File: src/rtl/seq_rep_monitor.sv
// rtl/seq_rep_monitor.sv - checker for start |=> strong(x<op>n ##1 y) with timeout
module seq_rep_monitor #(
    parameter int CW      = 4,
    parameter int TW      = 8,
    parameter int TIMEOUT = 64
) (
    input  logic          clk,
    input  logic          rst_n,
    input  logic          start,
    input  logic [1:0]    mode,
    input  logic [CW-1:0] n,
    input  logic          x,
    input  logic          y,
    output logic          busy,
    output logic          pass,
    output logic          fail,
    output logic [1:0]    fail_code,
    output logic [CW-1:0] hit_cnt,
    output logic          cfg_err,
    output logic          ovl
);

    typedef enum logic [1:0] {IDLE, COUNT, WAIT_Y} state_t;

    state_t        state_q, state_d;
    logic [1:0]    mode_q, mode_d;
    logic [CW-1:0] n_q, n_d;
    logic [CW-1:0] hit_q, hit_d;
    logic [TW-1:0] cyc_q, cyc_d;
    logic          busy_q, busy_d;
    logic          pass_q, pass_d;
    logic          fail_q, fail_d;
    logic [1:0]    code_q, code_d;
    logic          cfg_pend_q, cfg_pend_d;
    logic          cfg_err_q, cfg_err_d;
    logic          ovl_pend_q, ovl_pend_d;
    logic          ovl_q, ovl_d;

    always_comb begin
        state_d    = state_q;
        mode_d     = mode_q;
        n_d        = n_q;
        hit_d      = hit_q;
        cyc_d      = cyc_q;
        pass_d     = 1'b0;
        fail_d     = 1'b0;
        code_d     = 2'd0;
        cfg_pend_d = 1'b0;
        ovl_pend_d = 1'b0;
        // Config errors and overlaps are reported one cycle after the start is sampled.
        cfg_err_d  = cfg_pend_q;
        ovl_d      = ovl_pend_q;

        case (state_q)
            IDLE: begin
                // busy_q still high here means pass/fail was just reported.
                if (start) begin
                    if (busy_q) begin
                        ovl_pend_d = 1'b1;
                    end else if (n == '0 || mode == 2'd3) begin
                        cfg_pend_d = 1'b1;
                    end else begin
                        mode_d  = mode;
                        n_d     = n;
                        hit_d   = '0;
                        cyc_d   = '0;
                        state_d = COUNT;
                    end
                end
            end
            COUNT: begin
                ovl_pend_d = start;
                cyc_d      = cyc_q + 1'b1;
                if (mode_q == 2'd0 && !x) begin
                    fail_d  = 1'b1;
                    code_d  = 2'd1;
                    state_d = IDLE;
                end else if (x) begin
                    hit_d = hit_q + 1'b1;
                    if (hit_d == n_q) begin
                        state_d = WAIT_Y;
                    end
                end
            end
            WAIT_Y: begin
                ovl_pend_d = start;
                cyc_d      = cyc_q + 1'b1;
                if (y) begin
                    pass_d  = 1'b1;
                    state_d = IDLE;
                end else if (mode_q != 2'd2 || x) begin
                    fail_d  = 1'b1;
                    code_d  = 2'd2;
                    state_d = IDLE;
                end
            end
            default: state_d = IDLE;
        endcase

        // An x/y verdict on the last allowed cycle wins over the timeout.
        if (state_q != IDLE && !pass_d && !fail_d && cyc_d == TW'(TIMEOUT)) begin
            fail_d  = 1'b1;
            code_d  = 2'd3;
            state_d = IDLE;
        end

        busy_d = (state_d != IDLE) || pass_d || fail_d;
    end

    always_ff @(posedge clk or negedge rst_n) begin
        if (!rst_n) begin
            state_q    <= IDLE;
            mode_q     <= 2'd0;
            n_q        <= '0;
            hit_q      <= '0;
            cyc_q      <= '0;
            busy_q     <= 1'b0;
            pass_q     <= 1'b0;
            fail_q     <= 1'b0;
            code_q     <= 2'd0;
            cfg_pend_q <= 1'b0;
            cfg_err_q  <= 1'b0;
            ovl_pend_q <= 1'b0;
            ovl_q      <= 1'b0;
        end else begin
            state_q    <= state_d;
            mode_q     <= mode_d;
            n_q        <= n_d;
            hit_q      <= hit_d;
            cyc_q      <= cyc_d;
            busy_q     <= busy_d;
            pass_q     <= pass_d;
            fail_q     <= fail_d;
            code_q     <= code_d;
            cfg_pend_q <= cfg_pend_d;
            cfg_err_q  <= cfg_err_d;
            ovl_pend_q <= ovl_pend_d;
            ovl_q      <= ovl_d;
        end
    end

    assign busy      = busy_q;
    assign pass      = pass_q;
    assign fail      = fail_q;
    assign fail_code = code_q;
    assign hit_cnt   = hit_q;
    assign cfg_err   = cfg_err_q;
    assign ovl       = ovl_q;

endmodule

File: config.mk
export PLATFORM = asap7
export DESIGN_NAME = seq_rep_monitor
export DESIGN_NICKNAME = d
export VERILOG_FILES = /design/src/rtl/seq_rep_monitor.sv
export SDC_FILE = /design/constraint.sdc
export NUM_CORES = 1
export LEC_CHECK = 0
export BUFFER_PORTS_ARGS = -buffer_cell BUFx2_ASAP7_75t_R
export CORE_UTILIZATION = 50
export CORNER = WC
export CTS_BUF_LIST = BUFx4_ASAP7_75t_R BUFx8_ASAP7_75t_R BUFx16f_ASAP7_75t_R
export DETAILED_ROUTE_END_ITERATION = 8
export HOLD_SLACK_MARGIN = 2.0
export MAX_ROUTING_LAYER = M5
export PLACE_DENSITY = 0.76
export SYNTH_ARGS = -nofsm -noshare
export SYNTH_HDL_FRONTEND = slang
export SYNTH_SLANG_ARGS = --single-unit
File: constraint.sdc
# times in ps, capacitances in fF
create_clock -name clk -period 449 [get_ports clk]
set_input_delay 89.8 -clock clk [delete_from_list [all_inputs] [get_ports clk]]
set_output_delay 89.8 -clock clk [all_outputs]
set_load 1 [all_outputs]
File: asap7_excerpts/config.mk
# Some lines of asap7/config.mk
# The design's config.mk overrides what is set with ?=.
export DONT_USE_CELLS          = *x1p*_ASAP7* *xp*_ASAP7*
export DONT_USE_CELLS          += SDF* ICG*
export IO_PLACER_H             ?= M4
export IO_PLACER_V             ?= M5
export PLACE_DENSITY ?= 0.60
export MIN_ROUTING_LAYER       ?= M2
export MIN_CLK_ROUTING_LAYER   ?= M4
export MAX_ROUTING_LAYER       ?= M7
File: asap7_excerpts/tech.lef
# Some lines of asap7/lef/asap7_tech_1x_201209.lef
LAYER M2
  TYPE ROUTING ;
  DIRECTION HORIZONTAL ;
  WIDTH 0.018 ;
  PITCH 0.045 0.036 ;
END M2
LAYER M3
  TYPE ROUTING ;
  DIRECTION VERTICAL ;
  PITCH 0.036 ;
  WIDTH 0.018 ;
END M3
LAYER M4
  TYPE ROUTING ;
  DIRECTION HORIZONTAL ;
  PITCH 0.048 ;
  WIDTH 0.024 ;
END M4
LAYER M5
  TYPE ROUTING ;
  DIRECTION VERTICAL ;
  PITCH 0.048 ;
  WIDTH 0.024 ;
END M5
LAYER M6
  TYPE ROUTING ;
  DIRECTION HORIZONTAL ;
  PITCH 0.064 ;
  WIDTH 0.032 ;
END M6
LAYER M7
  TYPE ROUTING ;
  DIRECTION VERTICAL ;
  PITCH 0.064 ;
  WIDTH 0.032 ;
  TYPE ROUTING ;
  DIRECTION VERTICAL ;
END M7
# Some lines of asap7/lef/asap7sc7p5t_28_R_1x_220121a.lef
SITE asap7sc7p5t
  CLASS CORE ;
  SIZE 0.054 BY 0.270 ;
END asap7sc7p5t
File: asap7_excerpts/setRC.tcl
# Some lines of asap7/setRC.tcl
# kohm/um and fF/um, for estimates until the routed wires are extracted.
set_layer_rc -layer M2 -resistance 4.62311E-02 -capacitance 1.84542E-01
set_layer_rc -layer M3 -resistance 3.63251E-02 -capacitance 1.53955E-01
set_layer_rc -layer M4 -resistance 2.03083E-02 -capacitance 1.89434E-01
set_layer_rc -layer M5 -resistance 1.93005E-02 -capacitance 1.71593E-01
set_layer_rc -layer M6 -resistance 1.18619E-02 -capacitance 1.76146E-01
set_layer_rc -layer M7 -resistance 1.25311E-02 -capacitance 1.47030E-01
set_wire_rc -signal -resistance 3.23151E-02 -capacitance 1.73323E-01
set_wire_rc -clock -resistance 5.13971E-02 -capacitance 1.44549E-01
File: asap7_excerpts/cells.lib
/* Excerpt of the cell library that the flow read, with its values unchanged. Cells: for some kinds
   of gate, the type with the most instances after synthesis of the first run. It also covers part
   of the worst setup path after synthesis of the first run. Some of that path's arcs have their
   delay table, with only the index points near the path's slews and loads. Of an arc's conditions,
   only those that set its delay on the path are kept. Further tables are examples, with their first
   few index points only. Units and nominal conditions, the same in each file, are given once.
   Everything else is left out. */
/* asap7/lib/NLDM/asap7sc7p5t_AO_RVT_SS_nldm_211120.lib.gz */
library (asap7sc7p5t_AO_RVT_SS_nldm_211120) {
  delay_model : table_lookup;
  capacitive_load_unit (1,ff);
  leakage_power_unit : "1pW";
  time_unit : "1ps";
  voltage_unit : "1V";
  input_threshold_pct_fall : 50;
  input_threshold_pct_rise : 50;
  nom_temperature : 100;
  nom_voltage : 0.63;
  output_threshold_pct_fall : 50;
  output_threshold_pct_rise : 50;
  slew_lower_threshold_pct_fall : 10;
  slew_lower_threshold_pct_rise : 10;
  slew_upper_threshold_pct_fall : 90;
  slew_upper_threshold_pct_rise : 90;
  operating_conditions (PVT_0P63V_100C) {
    process : 1;
    temperature : 100;
    voltage : 0.63;
  }
  lu_table_template (delay_template_7x7_x1) {
    variable_1 : input_net_transition;
    variable_2 : total_output_net_capacitance;
  }
  cell (AO21x1_ASAP7_75t_R) {
    area : 0.08748;
    leakage_power () {
      value : 1595.57;
    }
    pin (Y) {
      direction : output;
      function : "(A1 * A2) + (B)";
    }
    pin (A1) {
      direction : input;
      capacitance : 0.514506;
    }
    pin (A2) {
      direction : input;
      capacitance : 0.528252;
    }
    pin (B) {
      direction : input;
      capacitance : 0.529141;
    }
  }
  cell (AO221x1_ASAP7_75t_R) {
    area : 0.1458;
    pin (Y) {
      direction : output;
      function : "(A1 * A2) + (B1 * B2) + (C)";
      timing () {
        related_pin : "B2";
        timing_sense : positive_unate;
        timing_type : combinational;
        when : "(A1 * !A2 * B1 * !C)";
        cell_rise (delay_template_7x7_x1) {
          index_1 ("5, 10, 20");
          index_2 ("0.72, 1.44");
          values ( \
            "33.3573, 39.2413", \
            "34.6138, 40.4949", \
            "37.059, 42.929" \
          );
        }
      }
    }
    pin (A1) {
      direction : input;
      capacitance : 0.437155;
    }
    pin (A2) {
      direction : input;
      capacitance : 0.404668;
    }
    pin (B1) {
      direction : input;
      capacitance : 0.483656;
    }
    pin (B2) {
      direction : input;
      capacitance : 0.451061;
    }
    pin (C) {
      direction : input;
      capacitance : 0.447895;
    }
  }
}
/* asap7/lib/NLDM/asap7sc7p5t_INVBUF_RVT_SS_nldm_220122.lib.gz */
library (asap7sc7p5t_INVBUF_RVT_SS_nldm_211120) {
  cell (INVx1_ASAP7_75t_R) {
    area : 0.04374;
    leakage_power () {
      value : 707.158;
    }
    pin (Y) {
      direction : output;
      function : "!A";
    }
    pin (A) {
      direction : input;
      capacitance : 0.578766;
    }
  }
}
/* asap7/lib/NLDM/asap7sc7p5t_OA_RVT_SS_nldm_211120.lib.gz */
library (asap7sc7p5t_OA_RVT_SS_nldm_211120) {
  cell (OA21x2_ASAP7_75t_R) {
    area : 0.10206;
    leakage_power () {
      value : 2495.68;
    }
    pin (Y) {
      direction : output;
      function : "(A1 * B) + (A2 * B)";
    }
    pin (A1) {
      direction : input;
      capacitance : 0.513005;
    }
    pin (A2) {
      direction : input;
      capacitance : 0.542924;
    }
    pin (B) {
      direction : input;
      capacitance : 0.531608;
    }
  }
}
/* asap7/lib/NLDM/asap7sc7p5t_SEQ_RVT_SS_nldm_220123.lib */
library (asap7sc7p5t_SEQ_RVT_SS_nldm_220123) {
  lu_table_template (delay_template_7x7) {
    variable_1 : input_net_transition;
    variable_2 : total_output_net_capacitance;
  }
  power_lut_template (passive_power_template_7x1) {
    variable_1 : input_transition_time;
  }
  cell (DFFASRHQNx1_ASAP7_75t_R) {
    area : 0.37908;
    leakage_power () {
      value : 4004.39;
    }
    pin (QN) {
      direction : output;
      function : "IQN";
      timing () {
        related_pin : "CLK";
        timing_sense : non_unate;
        timing_type : rising_edge;
        cell_fall (delay_template_7x7) {
          index_1 ("5, 10, 20");
          index_2 ("0.72, 1.44, 2.88");
          values ( \
            "80.3453, 89.6984, 103.894", \
            "82.1774, 91.5516, 105.75", \
            "85.879, 95.2297, 109.433" \
          );
        }
      }
    }
    pin (CLK) {
      direction : input;
      capacitance : 0.433982;
      internal_power () {
        when : "(!D * !RESETN * !SETN * !QN)";
        rise_power (passive_power_template_7x1) {
          index_1 ("5, 10");
          values ( \
            "0.212268, 0.210696" \
          );
        }
      }
    }
    pin (D) {
      direction : input;
      capacitance : 0.527811;
    }
    pin (RESETN) {
      direction : input;
      capacitance : 0.704025;
    }
    pin (SETN) {
      direction : input;
      capacitance : 1.02641;
    }
    ff (IQN,IQNN) {
      clear : "!SETN";
      clocked_on : "CLK";
      next_state : "!D";
      preset : "!RESETN";
    }
  }
}
/* asap7/lib/NLDM/asap7sc7p5t_SIMPLE_RVT_SS_nldm_211120.lib.gz */
library (asap7sc7p5t_SIMPLE_RVT_SS_nldm_211120) {
  lu_table_template (delay_template_7x7_x1) {
    variable_1 : input_net_transition;
    variable_2 : total_output_net_capacitance;
  }
  cell (AND4x1_ASAP7_75t_R) {
    area : 0.10206;
    pin (Y) {
      direction : output;
      function : "(A * B * C * D)";
      timing () {
        related_pin : "B";
        timing_sense : positive_unate;
        timing_type : combinational;
        cell_rise (delay_template_7x7_x1) {
          index_1 ("10, 20");
          index_2 ("0.72, 1.44, 2.88");
          values ( \
            "42.3584, 48.8892, 59.8913", \
            "44.5637, 51.158, 62.1317" \
          );
        }
      }
    }
    pin (A) {
      direction : input;
      capacitance : 0.553061;
    }
    pin (B) {
      direction : input;
      capacitance : 0.510941;
    }
    pin (C) {
      direction : input;
      capacitance : 0.507309;
    }
    pin (D) {
      direction : input;
      capacitance : 0.526481;
    }
  }
  cell (NOR2x1_ASAP7_75t_R) {
    area : 0.08748;
    leakage_power () {
      value : 1352.53;
    }
    pin (Y) {
      direction : output;
      function : "(!A * !B)";
    }
    pin (A) {
      direction : input;
      capacitance : 0.940205;
    }
    pin (B) {
      direction : input;
      capacitance : 0.955654;
    }
  }
  cell (OR4x1_ASAP7_75t_R) {
    area : 0.10206;
    pin (Y) {
      direction : output;
      function : "(A) + (B) + (C) + (D)";
      timing () {
        related_pin : "A";
        timing_sense : positive_unate;
        timing_type : combinational;
        cell_fall (delay_template_7x7_x1) {
          index_1 ("10, 20, 40, 80");
          index_2 ("2.88, 5.76, 11.52");
          values ( \
            "67.0799, 83.7848, 113.391", \
            "68.78, 85.5284, 115.071", \
            "73.6193, 90.342, 119.919", \
            "83.9587, 100.724, 130.36" \
          );
        }
      }
    }
    pin (A) {
      direction : input;
      capacitance : 0.553988;
    }
    pin (B) {
      direction : input;
      capacitance : 0.50988;
    }
    pin (C) {
      direction : input;
      capacitance : 0.505853;
    }
    pin (D) {
      direction : input;
      capacitance : 0.524946;
    }
  }
  cell (XNOR2x2_ASAP7_75t_R) {
    area : 0.16038;
    pin (Y) {
      direction : output;
      function : "(A * B) + (!A * !B)";
      timing () {
        related_pin : "B";
        timing_sense : negative_unate;
        timing_type : combinational;
        when : "!A";
        cell_rise (delay_template_7x7_x1) {
          index_1 ("40, 80, 160");
          index_2 ("1.44, 2.88");
          values ( \
            "52.4053, 57.6436", \
            "60.2124, 65.4359", \
            "70.7101, 75.972" \
          );
        }
      }
    }
    pin (A) {
      direction : input;
      capacitance : 0.902191;
    }
    pin (B) {
      direction : input;
      capacitance : 0.858791;
    }
  }
}
After elaboration in Yosys (flattened, before gate mapping)
Cells that the tools add are included.

storage, ports and cells
  ROM bits = 0
  bits of input ports = 11
  flip-flop bits (word level) = 29
  bits in latches = 0
  memories = 0
  output and inout bits = 11
  RAM bits = 0
  word-level logic and storage cells = 87

cells by class
  eq/ne operators = 11
  divide/modulo/power cells = 0
  $add $sub $neg = 2
  shift-type cells = 0
  $lt $le $gt $ge = 0
  reductions and logical operators = 20
  multiply operators = 0
  multiplexer cells = 39
  bitwise operators = 2

operators with widths
  cell                                                             count
  2-bit 2-to-1 mux                                                 12
  8-bit 2-to-1 mux                                                 3
  4-bit 2-to-1 mux                                                 5
  8-bit one-hot mux with 2 select lines                            1
  1-bit 2-to-1 mux                                                 13
  2-bit inequality test, second input constant                     6
  8-bit by 1-bit adder with 8-bit output, second input constant    1
  8-bit by 7-bit == test with 1-bit output, second input constant  1
  4-bit one-hot mux with 2 select lines                            1
  2-bit one-hot mux with 3 select lines                            1
  6-bit AND reduction                                              1
  2-bit nonzero test                                               3
  4-bit by 1-bit adder with 4-bit output, second input constant    1
  2-bit == test, second input constant                             2
  4-bit == test                                                    1
  1-bit logical AND                                                4
  2-bit logical NOT                                                2
  4-bit logical NOT                                                1
  1-bit logical OR                                                 4
  1-bit one-hot mux with 2 select lines                            2
  2-bit one-hot mux with 2 select lines                            1
  4-bit AND reduction                                              1
  1-bit logical NOT                                                3
  2-bit by 1-bit == test with 1-bit output, second input constant  1
  2 further kinds                                                  3

Longest topological paths before layout
Gate-level depths: netlist of the first run.

  word-level depth = 12
  gate-level depth with buffers = 8
  gate-level depth less buffers = 6

Least setup slack after synthesis of the first run
OpenSTA, ideal clock, no wires.

  path kind = register to register
  start point = register cyc_q[0]
  end point = register fail_q, in the netlist fail
  clock period less this slack = 466.6 ps
  setup slack = -17.6 ps
  arrival time = 431.2 ps
  data required time = 413.6 ps
  path buffers = 1
  cell stages (with the launch flop) = 8
  setup time = 35.4 ps
  path through = DFFASRHQNx1 -> BUFx2 -> OR4x1 -> XNOR2x2 -> AO221x1 -> AND4x1 -> AND4x2 -> AO221x2

between the ends
  word-level cells in the longest chain between the ends = 7
  elaborated cells on any way between the ends = 8
  those cells by class = add/sub: 1; eq/ne: 1; mux: 5; reduce/logical: 1

RTL lines
  what                                                                                            RTL line  text
  from (decl)                                                                                     29        logic [TW-1:0] cyc_q, cyc_d;
  from (signal assigned)                                                                          130       cyc_q <= cyc_d;
  parallel branches: the longest is 3 deep, another holds 8-bit by 1-bit adder with 8-bit output  -
  8-bit one-hot mux with 2 select lines (*)                                                       54        case (state_q)
  8-bit by 7-bit == test with 1-bit output (*)                                                    101       if (state_q != IDLE && !pass_d && !fail_d && cyc_d == TW'(TIMEOUT)) begin
  1-bit logical AND (*)                                                                           101
  1-bit 2-to-1 mux (*)                                                                            101
  named net fail_d                                                                                32        logic fail_q, fail_d;
  to (signal assigned)                                                                            133       fail_q <= fail_d;
  to (decl)                                                                                       32

Mark *: on every way through the listed nets, which the timed path passes.
A chain may end at the register's enable or synchronous reset.

Worst setup path after layout of the first run
  start point = register state_q[1]
  end point = register fail_q, in the netlist fail

between the ends
  word-level cells in the longest chain between the ends = 7
  elaborated cells on any way between the ends = 15
  those cells by class = eq/ne: 3; mux: 4; reduce/logical: 8

RTL lines
  what                                                                                           RTL line  text
  from (decl)                                                                                    25        state_t state_q, state_d;
  from (signal assigned)                                                                         126       state_q <= state_d;
  parallel branches: the longest is 6 deep, another holds 8-bit one-hot mux with 2 select lines  -
  1-bit 2-to-1 mux (*)                                                                           101
  named net fail_d                                                                               32

Marked as above.

The excerpt's cells in the synthesized netlist of the first run
cells by type
  cell                           count  total area (um^2)
  DFFASRHQNx1                    29     10.993
  INVx1                          25     1.094
  AO21x1                         16     1.400
  NOR2x1                         11     0.962
  OA21x2                         9      0.919
  XNOR2x2                        6      0.962
  OR4x1                          5      0.510
  AO221x1                        2      0.292
  AND4x1                         2      0.204
  types not in the excerpt (20)  64     6.678
  all cells                      169    24.013

Worst setup path after synthesis of the first run, arc by arc
OpenSTA, ideal clock, no wires.

start of the path
  path kind = register to register
  launch clock arrival = 0.0 ps

arcs
  cell         timing arc  transitions  input transition (ps)  fanout  load (fF)  arc delay (ps)
  DFFASRHQNx1  CLK->QN     rise->fall   0.0                    1       0.51       75.7
  BUFx2        A->Y        fall->fall   32.1                   7       4.97       47.6
  OR4x1        A->Y        fall->fall   31.9                   5       3.24       73.8
  XNOR2x2      B->Y        fall->rise   48.1                   1       0.45       50.4
  AO221x1      B2->Y       rise->rise   13.9                   1       0.51       33.9
  AND4x1       B->Y        rise->rise   19.1                   1       0.52       42.6
  AND4x2       D->Y        rise->rise   20.8                   6       3.96       67.4
  AO221x2      C->Y        rise->rise   44.3                   1       0.53       39.8

at the end point
  arrival time = 431.2 ps
  data required time = 413.6 ps
  setup slack = -17.6 ps

==> flow_summary_export.csv, run 1 <==
group,metric,value,unit
power,intPower,194.3,uW
timing,grt_setup_unrepaired,"false",
drt,drc_errors,0,
final_layout,seq_area,10.99,sq um
min_path,worstHoldPathType,"primary input to register",
cts,clock_sinks,29,
drt,viasPerCell,5.894,
timing,fin_crit_sh,97.72,%
drt,drtIter0Drc,28,
timing,fin_worst_skew,4.771,ps
drt,antenna_left,0,
final_layout,nFillCells,252,
cts,cts_tree,"done",
place,place_congestion,0.5343,
final_layout,antenna_cells,0,
final_layout,fin_cells,283,
worst_setup_path,end_kind,"register",
grt,grt_overflow,0,
die,core-area,46.29,sq um
die,rows,25,
power,switching_share,36.27,%
drt,wl_m2,161,microns
cts,path_clk_slew,29,ps
synthesis,synth_cell_types,29,
power,ir_worst_vdd,2.025,mV
timing,worstMarginPinSlew,188.8,ps
cts,cts.path.max_buffers,2,
timing,setup_tns,0,ps
die,dieHeight,8.930,microns
drt,wl_per_cell,1.360,microns
final_layout,drive_gt1_share,33.48,%
grt,grt_pass1_vias,1559,
drt,dr_wl_m3,179,microns
power,leakagePower,277.7,nW
worst_setup_path,start_kind,"register",
place,numPortBuffers,21,
place,placed_cells,274,
cts,numCtsBuffers,5,
synthesis,ys_seq_area_share,45.78,%
synthesis,yosysWarnings,1,
cts,holdBufCountCts,0,
power,power_density,10260,nW/um^2
synthesis,syn_inst,169,
worst_setup_path,cp_max_fo,16,
grt,track_usage,8.608,%
worst_setup_path,critical_path_class,"register to register",
synthesis,syn_area,24.01,sq um
drt,vias,1668,
die,initial_utilization,51.87,%
die,die_w,8.930,microns
drt,firstDrtPassIters,2,
final_layout,area_delta_synth_final,23.86,%
job,cap_violations,0,
final_layout,final_util,64.25,%
final_layout,multi_input_area,11.36,sq um
drt,totalWireLength,385,microns
place,dpl.hpwl,299.1,microns
worst_setup_path,crit_required,497,ps
grt,grt_max_degree,30,
die,io_pins,22,
timing,hold_viol,0,
final_layout,num-nets-final,243,
timing,drv_slew,0,
outcome,status,"finished, final reports clean",
timing,slew_headroom,40.99,%
timing,fmax,2279,MHz
power,seq_power_share,32.7,%
cts,clock_latency,77,ps
worst_setup_path,arrival,486,ps
drt,m4WireLength,34,microns
grt,grt_pass1_wl,662,microns
power,p_sw,110.7,uW
synthesis,ys_ff_latch,29,
timing,period_needed,438.8,ps
synthesis,avgSynthCellArea,0.1421,sq um
timing,setup_violations,0,
power,clkPwrFrac,15.6,%
die,dieArea,79.74,sq um
power,combPwrFrac,51.7,%
cts,cts_root_buf,"BUFx4",
cts,cts.htree.levels,2,
## through the flow
step                power, mW  hold WS [ps]  setup slack [ps]  cell area (sq um)
global placement       0.2557         68.15             4.050              28.69
finish                 0.3053         42.23             10.22              29.74
detailed placement     0.2570         68.52            -2.351              28.69
floorplan              0.2305         61.55            -12.98              25.25
global route           0.3179         39.19            0.7160              29.74
CTS                    0.3041         40.97             9.697              29.61
## area by class of cell
class	instances	share of cell area (%)
multi-input combinational	107	38.19
tie	29	4.265
timing repair buffer	35	8.922
clock buffer	7	2.892
inverter	25	3.676
tap	50	4.902
sequential	29	36.96
clock inverter	1	0.1961
## Yosys cell counts, drive strengths merged
master	number	area [sq um]
AND2	3	0.2624
OA211	4	0.4666
OR3	7	0.6124
AO221	3	0.4520
DFFASRHQN	29	10.99
NOR2	11	0.9623
INV	25	1.094
AND3	9	0.7873
AO21	18	1.604
OR4	5	0.5103
AOI21	3	0.3499
AND4	3	0.3208
AO32	1	0.1166
XOR2	2	0.3208
OA31	1	0.2187
NAND2	9	0.7873
OAI22	1	0.1458
AND5	1	0.2916
OAI21	3	0.3499
TIEHI	1	0.04374
BUF	7	0.5249
XNOR2	6	0.9623
OA21	9	0.9185
NOR3	3	0.4811
OR2	5	0.4374
## logic make-up after synthesis
kind of cell           after synthesis  synth area share (%)
buffers and inverters               32                 6.740
AND/OR/NAND/NOR                     56                 22.71
AO/OA/AOI/OAI                       43                 19.25
flip-flops                          29                 45.78
other                                1                0.1821
XOR/XNOR                             8                 5.343
## registers in the layout (all words and copies together), names as in the netlist, 2 cells and up
register	flops
n_q	4
fail_code	2
mode_q	2
state_q	2
cyc_q	8
hit_cnt	4
## routing by layer
metal  up-vias  part of all wire (%)  track usage, %
M7           -                     0               -
M1         665                     -               -
M4          13                   8.8           2.623
M5           0                   2.3           2.033
M2         911                    42           16.09
M6           0                     0               -
M3          79                    46           11.81
## power by group through the flow
| stage | clock network (mW) | logic [mW] | registers [mW] |
|---|---|---|---|
| floorplan | 0 | 0.131 | 0.100 |
| detailed placement | 0 | 0.156 | 0.101 |
| finish | 0.0476 | 0.158 | 0.0998 |
| CTS | 0.0481 | 0.156 | 0.0998 |
| global placement | 0 | 0.155 | 0.101 |
| global route | 0.0499 | 0.166 | 0.102 |
## repair_timing
item / 4_1_cts / 5_1_grt
gates resized for setup: 0 / 2
setup buffers: 0 / 1
setup endpoints to repair: 0 / 2
## critical path, stage by stage (launching register included)
cell and delay [ps]:
DFFASRHQNx1 103, BUFx4f 51, OR2x2 43, OA31x2 39
OAI22x1 21, AND4x1 49, AND4x2 62, AO221x2 39
## cells in the final DEF, fill, tap and decap left out
master	count
DFFASRHQNx1	29
AND5x2	1
AOI21x1	3
INVx1	25
OR3x1	7
NOR2x1	11
OR2x2	5
TIEHIx1	29
AND4x1	2
BUFx2	32
AND2x2	3
OA31x2	1
BUFx3	1
NAND2x1	9
INVx2	1
AO32x1	1
NOR3x1	3
AO21x1	16
OR4x1	5
OAI21x1	3
BUFx4f	2
OAI22x1	1
AND4x2	1
AND3x1	9
XNOR2x2	6
AO21x2	2
AO221x1	2
OA21x2	9
AO221x2	1
XOR2x2	2
BUFx4	5
OA211x2	4
BUFx8	2
## final timing paths
path / cells past startpoint / slack (ps) / start / to
setup / recovery: 7 / 10 / state_q[1] / fail
hold / removal: 2 / 42 / n[3] / n_q[3]
setup reg to reg: 7 / 10 / state_q[1] / fail
hold reg to reg: 1 / 68 / ovl_d / ovl
max in group asynchronous: 1 / 362 / rst_n / hit_cnt[2]
min in group asynchronous: 1 / 43 / rst_n / cyc_q[0]
No activity file was read; power rests on OpenSTA's default activity.
==> run 2: changes to the inputs <==
Settings changed: ABC_AREA set to 1, CAP_MARGIN set to 30.
==> run 2 against run 1 <==
Net effect:
- non-clock buffer count grew 5
- sequential power down 8.1%
- die area grew 5.6%
- clock power decreased by 9.7%
- synthesized cell count is 11% higher
- fmax decreased by 0.22%
- combinational power is 7% higher
- largest power group unchanged
==> flow_summary_export.csv, run 2 <==
group,metric,value,unit
final_layout,top_register,"cyc_q",
timing,slew_headroom,42.82,%
synthesis,syn_inst,188,
drt,drtIter0Drc,23,
synthesis,ys_ff_latch,29,
die,initial_utilization,51.49,%
cts,cts_tree,"done",
worst_setup_path,end_kind,"register",
cts,path_clk_slew,28,ps
drt,totalWireLength,390,microns
power,power_density,9495,nW/um^2
synthesis,ys_top_cells_by_count,"38 x INVx1, 29 x DFFASRHQNx1, 20 x NOR2x1",
final_layout,postLayoutCellArea,32.02,sq um
place,dpl_cell_area,30.94,sq um
die,core-area,50.04,sq um
power,report.power.total,304.0,uW
synthesis,syn_area,25.76,sq um
die,die_w,9.178,microns
worst_setup_path,cpMostUsedCell,"AOI21x1",
die,io_pins,22,
timing,drv_slew,0,
final_layout,antenna_cells,0,
worst_setup_path,crit_required,496,ps
cts,cts_root_buf,"BUFx4",
final_layout,num-nets-final,271,
drt,firstDrtPassIters,3,
die,dieArea,84.24,sq um
place,place_congestion,0.5318,
timing,grt_setup_unrepaired,"true",
power,leakagePower,300.2,nW
drt,vias,1657,
final_layout,final_common_cell,"INVx1",
grt,grt_pass1_vias,1565,
synthesis,netlist_top_cells_area,"DFFASRHQNx1 43%, NOR2x1 6.8%, INVx1 6.5%",
cts,cts.path.max_buffers,2,
job,cap_violations,0,
worst_setup_path,critical_path_class,"register to register",
grt,grt_overflow,0,
drt,wl_m2,171,microns
timing,fmax,2274,MHz
drt,antenna_left,0,
die,dieHeight,9.178,microns
cts,clock_sinks,29,
timing,setup_violations,0,
worst_setup_path,max_stage_delay,103,ps
worst_setup_path,cp_max_fo,7,
synthesis,yosysWarnings,1,
grt,grt_pass1_wl,669,microns
drt,wl_per_cell,1.250,microns
cts,numCtsBuffers,5,
outcome,status,"finished, final reports clean",
synthesis,synth_top_cell_area_share,42.67,%
timing,fin_crit_sh,97.94,%
worst_setup_path,cpMaxStageDelayCell,"DFFASRHQNx1",
synthesis,synth_most_common_cell,"INVx1",
place,dpl.hpwl,326.2,microns
synthesis,ys_seq_area_share,42.67,%
cts,cts.htree.levels,2,
synthesis,synthArstFlopShare,100.0,%
grt,grt_max_degree,30,
drt,m4WireLength,27,microns
drt,drc_errors,0,
synthesis,yosysTopAreaCell,"DFFASRHQNx1",
grt,track_usage,8.033,%
worst_setup_path,start_kind,"register",
final_layout,drive_gt1_share,28.46,%
timing,hold_viol,0,
drt,dr_wl_m3,182,microns
timing,fin_worst_skew,4.102,ps
timing,worstMarginPinSlew,183.0,ps
power,ir_worst_vdd,1.943,mV
cts,holdBufCountCts,0,
die,rows,26,
min_path,worstHoldPathType,"primary input to asynchronous set/reset pin",
final_layout,final_cell_mix,"38 x INVx1, 36 x BUFx2, 29 x DFFASRHQNx1, 29 x TIEHIx1, 19 x NOR2x1",
cts,clock_latency,76,ps
synthesis,avgSynthCellArea,0.1370,sq um
synthesis,synth_cell_types,26,
final_layout,largest_reg_flops,8,
place,numPortBuffers,21,
final_layout,area_delta_synth_final,24.28,%
timing,period_needed,439.8,ps
worst_setup_path,path_cells,"XNOR2x2 > INVx4 > AOI21x1 > AOI21x1 > NAND3x1 > NOR2x1 > NAND3x2 > AOI21x1 > NAND2x2",
drt,viasPerCell,5.311,
worst_setup_path,arrival,487,ps
synthesis,synth-main-ff-cell,"DFFASRHQNx1",
## run 2: cell types whose count changed after synthesis, sizes merged, moves of 5 or more
cell,previous run,this run
OA21,9,2
INV,25,40
NOR2,11,21
OR4,5,0
AND3,9,4
OR3,7,1
NAND3,0,8
AND2,3,11
NAND2,9,18
OR2,5,0
AOI21,3,13
## run 2: path summary, 6_finish.rpt
kind                             from    endpoint  slack [ps]  depth (start not counted)
max                        state_q[0]        busy           9                          9
min                             rst_n  hit_cnt[2]          43                          1
max reg2reg                state_q[0]        busy           9                          9
min reg2reg                     ovl_d         ovl          70                          1
max in group asynchronous       rst_n    cyc_q[2]         364                          1
min in group clk                 n[1]      n_q[1]          45                          2
## run 2: critical path, delay by kind of cell (launching register included)
| kind | cells | cell delay (ps) |
|---|---|---|
| buffers and inverters | 1 | 13 |
| AND/OR/NAND/NOR | 4 | 123 |
| XOR/XNOR | 1 | 60 |
| flip-flops | 1 | 103 |
| AO/OA/AOI/OAI | 3 | 113 |
## run 2: per-layer routing
| layer | share of wire (%) | vias up | GRT usage (%) |
|---|---|---|---|
| M1 | - | 694 | - |
| M2 | 44 | 879 | 15.24 |
| M3 | 47 | 71 | 11.07 |
| M4 | 6.9 | 13 | 1.916 |
| M5 | 2.3 | 0 | 2.052 |
| M6 | 0 | 0 | - |
| M7 | 0 | - | - |
## run 2: cells by family after synthesis
logic type	Yosys count	share of synthesized area (%)
xor+xnor	8	4.980
simple gates	67	27.11
flops	29	42.67
other cells	1	0.1698
buf+inv	43	8.432
compound gates	40	16.64
## run 2: layout make-up
class	count	area, sq um
Fill cell	262	18.02
Multi-Input combinational cell	115	12.61
Sequential cell	29	10.99
Timing Repair Buffer	40	3.033
Inverter	40	1.808
Tap cell	52	1.516
Tie cell	29	1.268
Clock buffer	7	0.7873
## run 2: repair_timing
item                       4_1_cts  5_1_grt
setup buffers                    0        3
setup endpoints to repair        0        4
gates resized for setup          0        1
## run 2: report_power, final
group	total, mW	switching [mW]	internal (mW)	leakage, nW
Sequential	0.0917	0.0140	0.0776	59.8
Combinational	0.169	0.0931	0.0760	227
Clock	0.0430	0.0184	0.0245	13.2
Total	0.304	0.126	0.178	300
## run 2: per-stage QoR
step                hold WS, ps  utilization (%)  setup TNS (ps)  std cells  setup WS (ps)
finish                    43.09            63.99               0        312          9.238
global route              40.57            63.99          -7.731        312         -7.731
CTS                       43.03            63.40               0        309         0.1728
detailed placement        71.27            61.83               0        302          3.176
global placement          68.75            61.83               0        302          9.930
floorplan                 61.55                -          -82.35        216         -28.29
==> run 3: changes to the inputs <==
--- a/config.mk
+++ b/config.mk
@@ -9,5 +9,8 @@
 export BUFFER_PORTS_ARGS = -buffer_cell BUFx2_ASAP7_75t_R
 export CAP_MARGIN = 30
-export CORE_UTILIZATION = 50
+export CELL_PAD_IN_SITES_DETAIL_PLACEMENT = 0
+export CELL_PAD_IN_SITES_GLOBAL_PLACEMENT = 2
+export CORE_ASPECT_RATIO = 1.4
+export CORE_UTILIZATION = 35
 export CORNER = WC
 export CTS_BUF_LIST = BUFx4_ASAP7_75t_R BUFx8_ASAP7_75t_R BUFx16f_ASAP7_75t_R
@@ -15,5 +18,5 @@
 export HOLD_SLACK_MARGIN = 2.0
 export MAX_ROUTING_LAYER = M5
-export PLACE_DENSITY = 0.76
+export PLACE_DENSITY = 0.79
 export SYNTH_ARGS = -nofsm -noshare
 export SYNTH_HDL_FRONTEND = slang
==> constraint.sdc (replaced) <==
# times in ps, capacitances in fF
create_clock -name clk -period 449 [get_ports clk]
set_input_delay 67.35 -clock clk [delete_from_list [all_inputs] [get_ports clk]]
set_output_delay 67.35 -clock clk [all_outputs]
set_load 1 [all_outputs]
==> run 3 against run 2 <==
Net effect:
- critical path depth did not move
- sequential share of layout area down 0.39 points
- sequential cell count unchanged
- largest cell class unchanged
- largest power group unchanged
==> flow_summary_export.csv, run 3 (synthesis gave the netlist of run 2 again) <==
group,metric,value,unit
drt,vias,1662,
place,place_congestion,0.5790,
final_layout,top_register,"cyc_q",
cts,cts.htree.levels,2,
die,dieArea,112.4,sq um
min_path,whs_endpoint,"mode_q[0]",
final_layout,largest_reg_flops,8,
final_layout,drive_gt1_share,27.52,%
cts,cts_setup_buffers,0,
power,seq_power_share,30.5,%
timing,setup_tns,0,ps
die,die_w,9.251,microns
worst_setup_path,r2r_slack,8,ps
cts,cts.path.max_buffers,2,
final_layout,postLayoutCellArea,32.38,sq um
final_layout,final_cell_mix,"38 x INVx1, 35 x BUFx2, 29 x DFFASRHQNx1, 29 x TIEHIx1, 20 x NOR2x1",
die,rows,37,
worst_setup_path,r2r_end,"busy",
drt,wl_per_cell,1.262,microns
min_path,min_from,"mode[0]",
drt,drc_errors,0,
outcome,status,"finished, final reports clean",
cts,cts_root_buf,"BUFx4",
cts,clock_latency,77,ps
worst_setup_path,reg2reg_from,"state_q[0]",
timing,drv_slew,0,
worst_setup_path,cp_max_fo,7,
grt,grt_max_degree,30,
timing,fin_crit_sh,98.32,%
cts,cts_tree,"done",
worst_setup_path,start_kind,"register",
grt,track_usage,6.734,%
cts,numCtsBuffers,5,
timing,setup_violations,0,
grt,grt_pass1_wl,725,microns
timing,fmax,2265,MHz
worst_setup_path,end_kind,"register",
final_layout,final_common_cell,"INVx1",
timing,period_needed,441.5,ps
place,dpl.hpwl,338.2,microns
cts,path_clk_slew,28,ps
timing,worstMarginPinSlew,200.4,ps
power,power_density,9334,nW/um^2
power,ir_worst_vdd,1.620,mV
timing,grt_setup_unrepaired,"true",
place,dpl_cell_area,31.58,sq um
place,numPortBuffers,21,
die,initial_utilization,35.91,%
worst_setup_path,arrival,490,ps
min_path,worstHoldPathType,"primary input to register",
job,cap_violations,0,
die,dieHeight,12.15,microns
grt,grt_pass1_vias,1631,
die,io_pins,22,
final_layout,antenna_cells,0,
worst_setup_path,ff2ff_path_depth,9,
drt,viasPerCell,5.006,
drt,firstDrtPassIters,2,
final_layout,seq_area,10.99,sq um
worst_setup_path,crit_required,497,ps
place,placed_cells,325,
power,leakagePower,294.2,nW
cts,clock_sinks,29,
timing,hold_viol,0,
die,core-area,71.75,sq um
power,combPwrFrac,55.1,%
final_layout,num-nets-final,269,
power,p_sw,124.9,uW
min_path,min_path_cells,2,
cts,holdBufCountCts,0,
drt,totalWireLength,419,microns
grt,grt_overflow,0,
power,clkPwrFrac,14.5,%
final_layout,area_delta_synth_final,25.69,%
power,intPower,177.1,uW
worst_setup_path,critical_path_class,"register to register",
final_layout,multi_input_area,12.55,sq um
timing,slew_headroom,37.37,%
drt,antenna_left,0,
timing,fin_worst_skew,4.215,ps
final_layout,nFillCells,440,
final_layout,fin_cells,332,
drt,drtIter0Drc,25,
power,switching_share,41.31,%
-- run 3: cell types whose count changed in the layout (fill, tap and decap cells not counted) --
cell    change
BUFx2       -1
BUFx6f      -1
NOR2x1      +1
NOR2x2      -1
-- run 3: critical path, stage by stage, from the launching register on --
cell         delay [ps]
DFFASRHQNx1         105
XNOR2x2              60
INVx4                13
AOI21x1              52
AOI21x1              35
NAND3x1              35
NOR2x1               31
NAND3x2              37
AOI21x1              26
NAND2x2              18
-- run 3: metal layers --
metal	vias up	track usage, %	wire length (microns)
M3	56	11.15	227
M5	0	2.446	18
M6	0	-	0
M2	898	9.931	154
M1	690	-	-
M4	18	1.585	19
M7	-	-	0
-- run 3: layout make-up --
| cell class | count | area share (%) |
|---|---|---|
| clock buffers | 7 | 2.431 |
| inverters | 40 | 5.583 |
| multi-input cells | 115 | 38.77 |
| flip-flops and latches | 29 | 33.95 |
| well taps | 74 | 6.664 |
| tie cells | 29 | 3.917 |
| repair buffers | 38 | 8.690 |
-- run 3: worst max-delay path by stage --
stage / start / endpoint / slack, ps / cells after the start
floorplan: state_q[0] / busy / -28 / 10
global placement: state_q[1] / busy / 9 / 9
detailed placement: state_q[0] / fail_code[0] / 6 / 9
CTS: state_q[0] / busy / 2 / 9
global route: state_q[0] / busy / -10 / 9
finish: state_q[0] / busy / 8 / 9
-- run 3: what timing repair did --
action,4_1_cts,5_1_grt
resized for setup,0,1
endpoints found under the setup margin,0,3
hold endpoints to repair,0,0
-- run 3: through the flow --
step	total power [mW]	setup slack, ps	util, %	hold WS [ps]
final	0.3023	7.545	45.13	20.19
after global routing	0.3181	-9.635	45.13	14.60
after CTS	0.3050	2.064	45.11	18.00
after detailed placement	0.2605	5.530	44.02	67.64
after global placement	0.2603	8.812	44.02	67.76
after floorplan	0.2336	-28.29	-	39.10
-- run 3: power groups by stage --
| stage | registers (mW) | clock network, mW | logic [mW] |
|---|---|---|---|
| 5_1_grt | 0.0938 | 0.0478 | 0.177 |
| 6_report | 0.0921 | 0.0437 | 0.166 |
| 3_5_place_dp | 0.0937 | 0 | 0.167 |
| 4_1_cts | 0.0925 | 0.0452 | 0.167 |
| 2_1_floorplan | 0.0954 | 0 | 0.138 |
| 3_3_place_gp | 0.0935 | 0 | 0.167 |
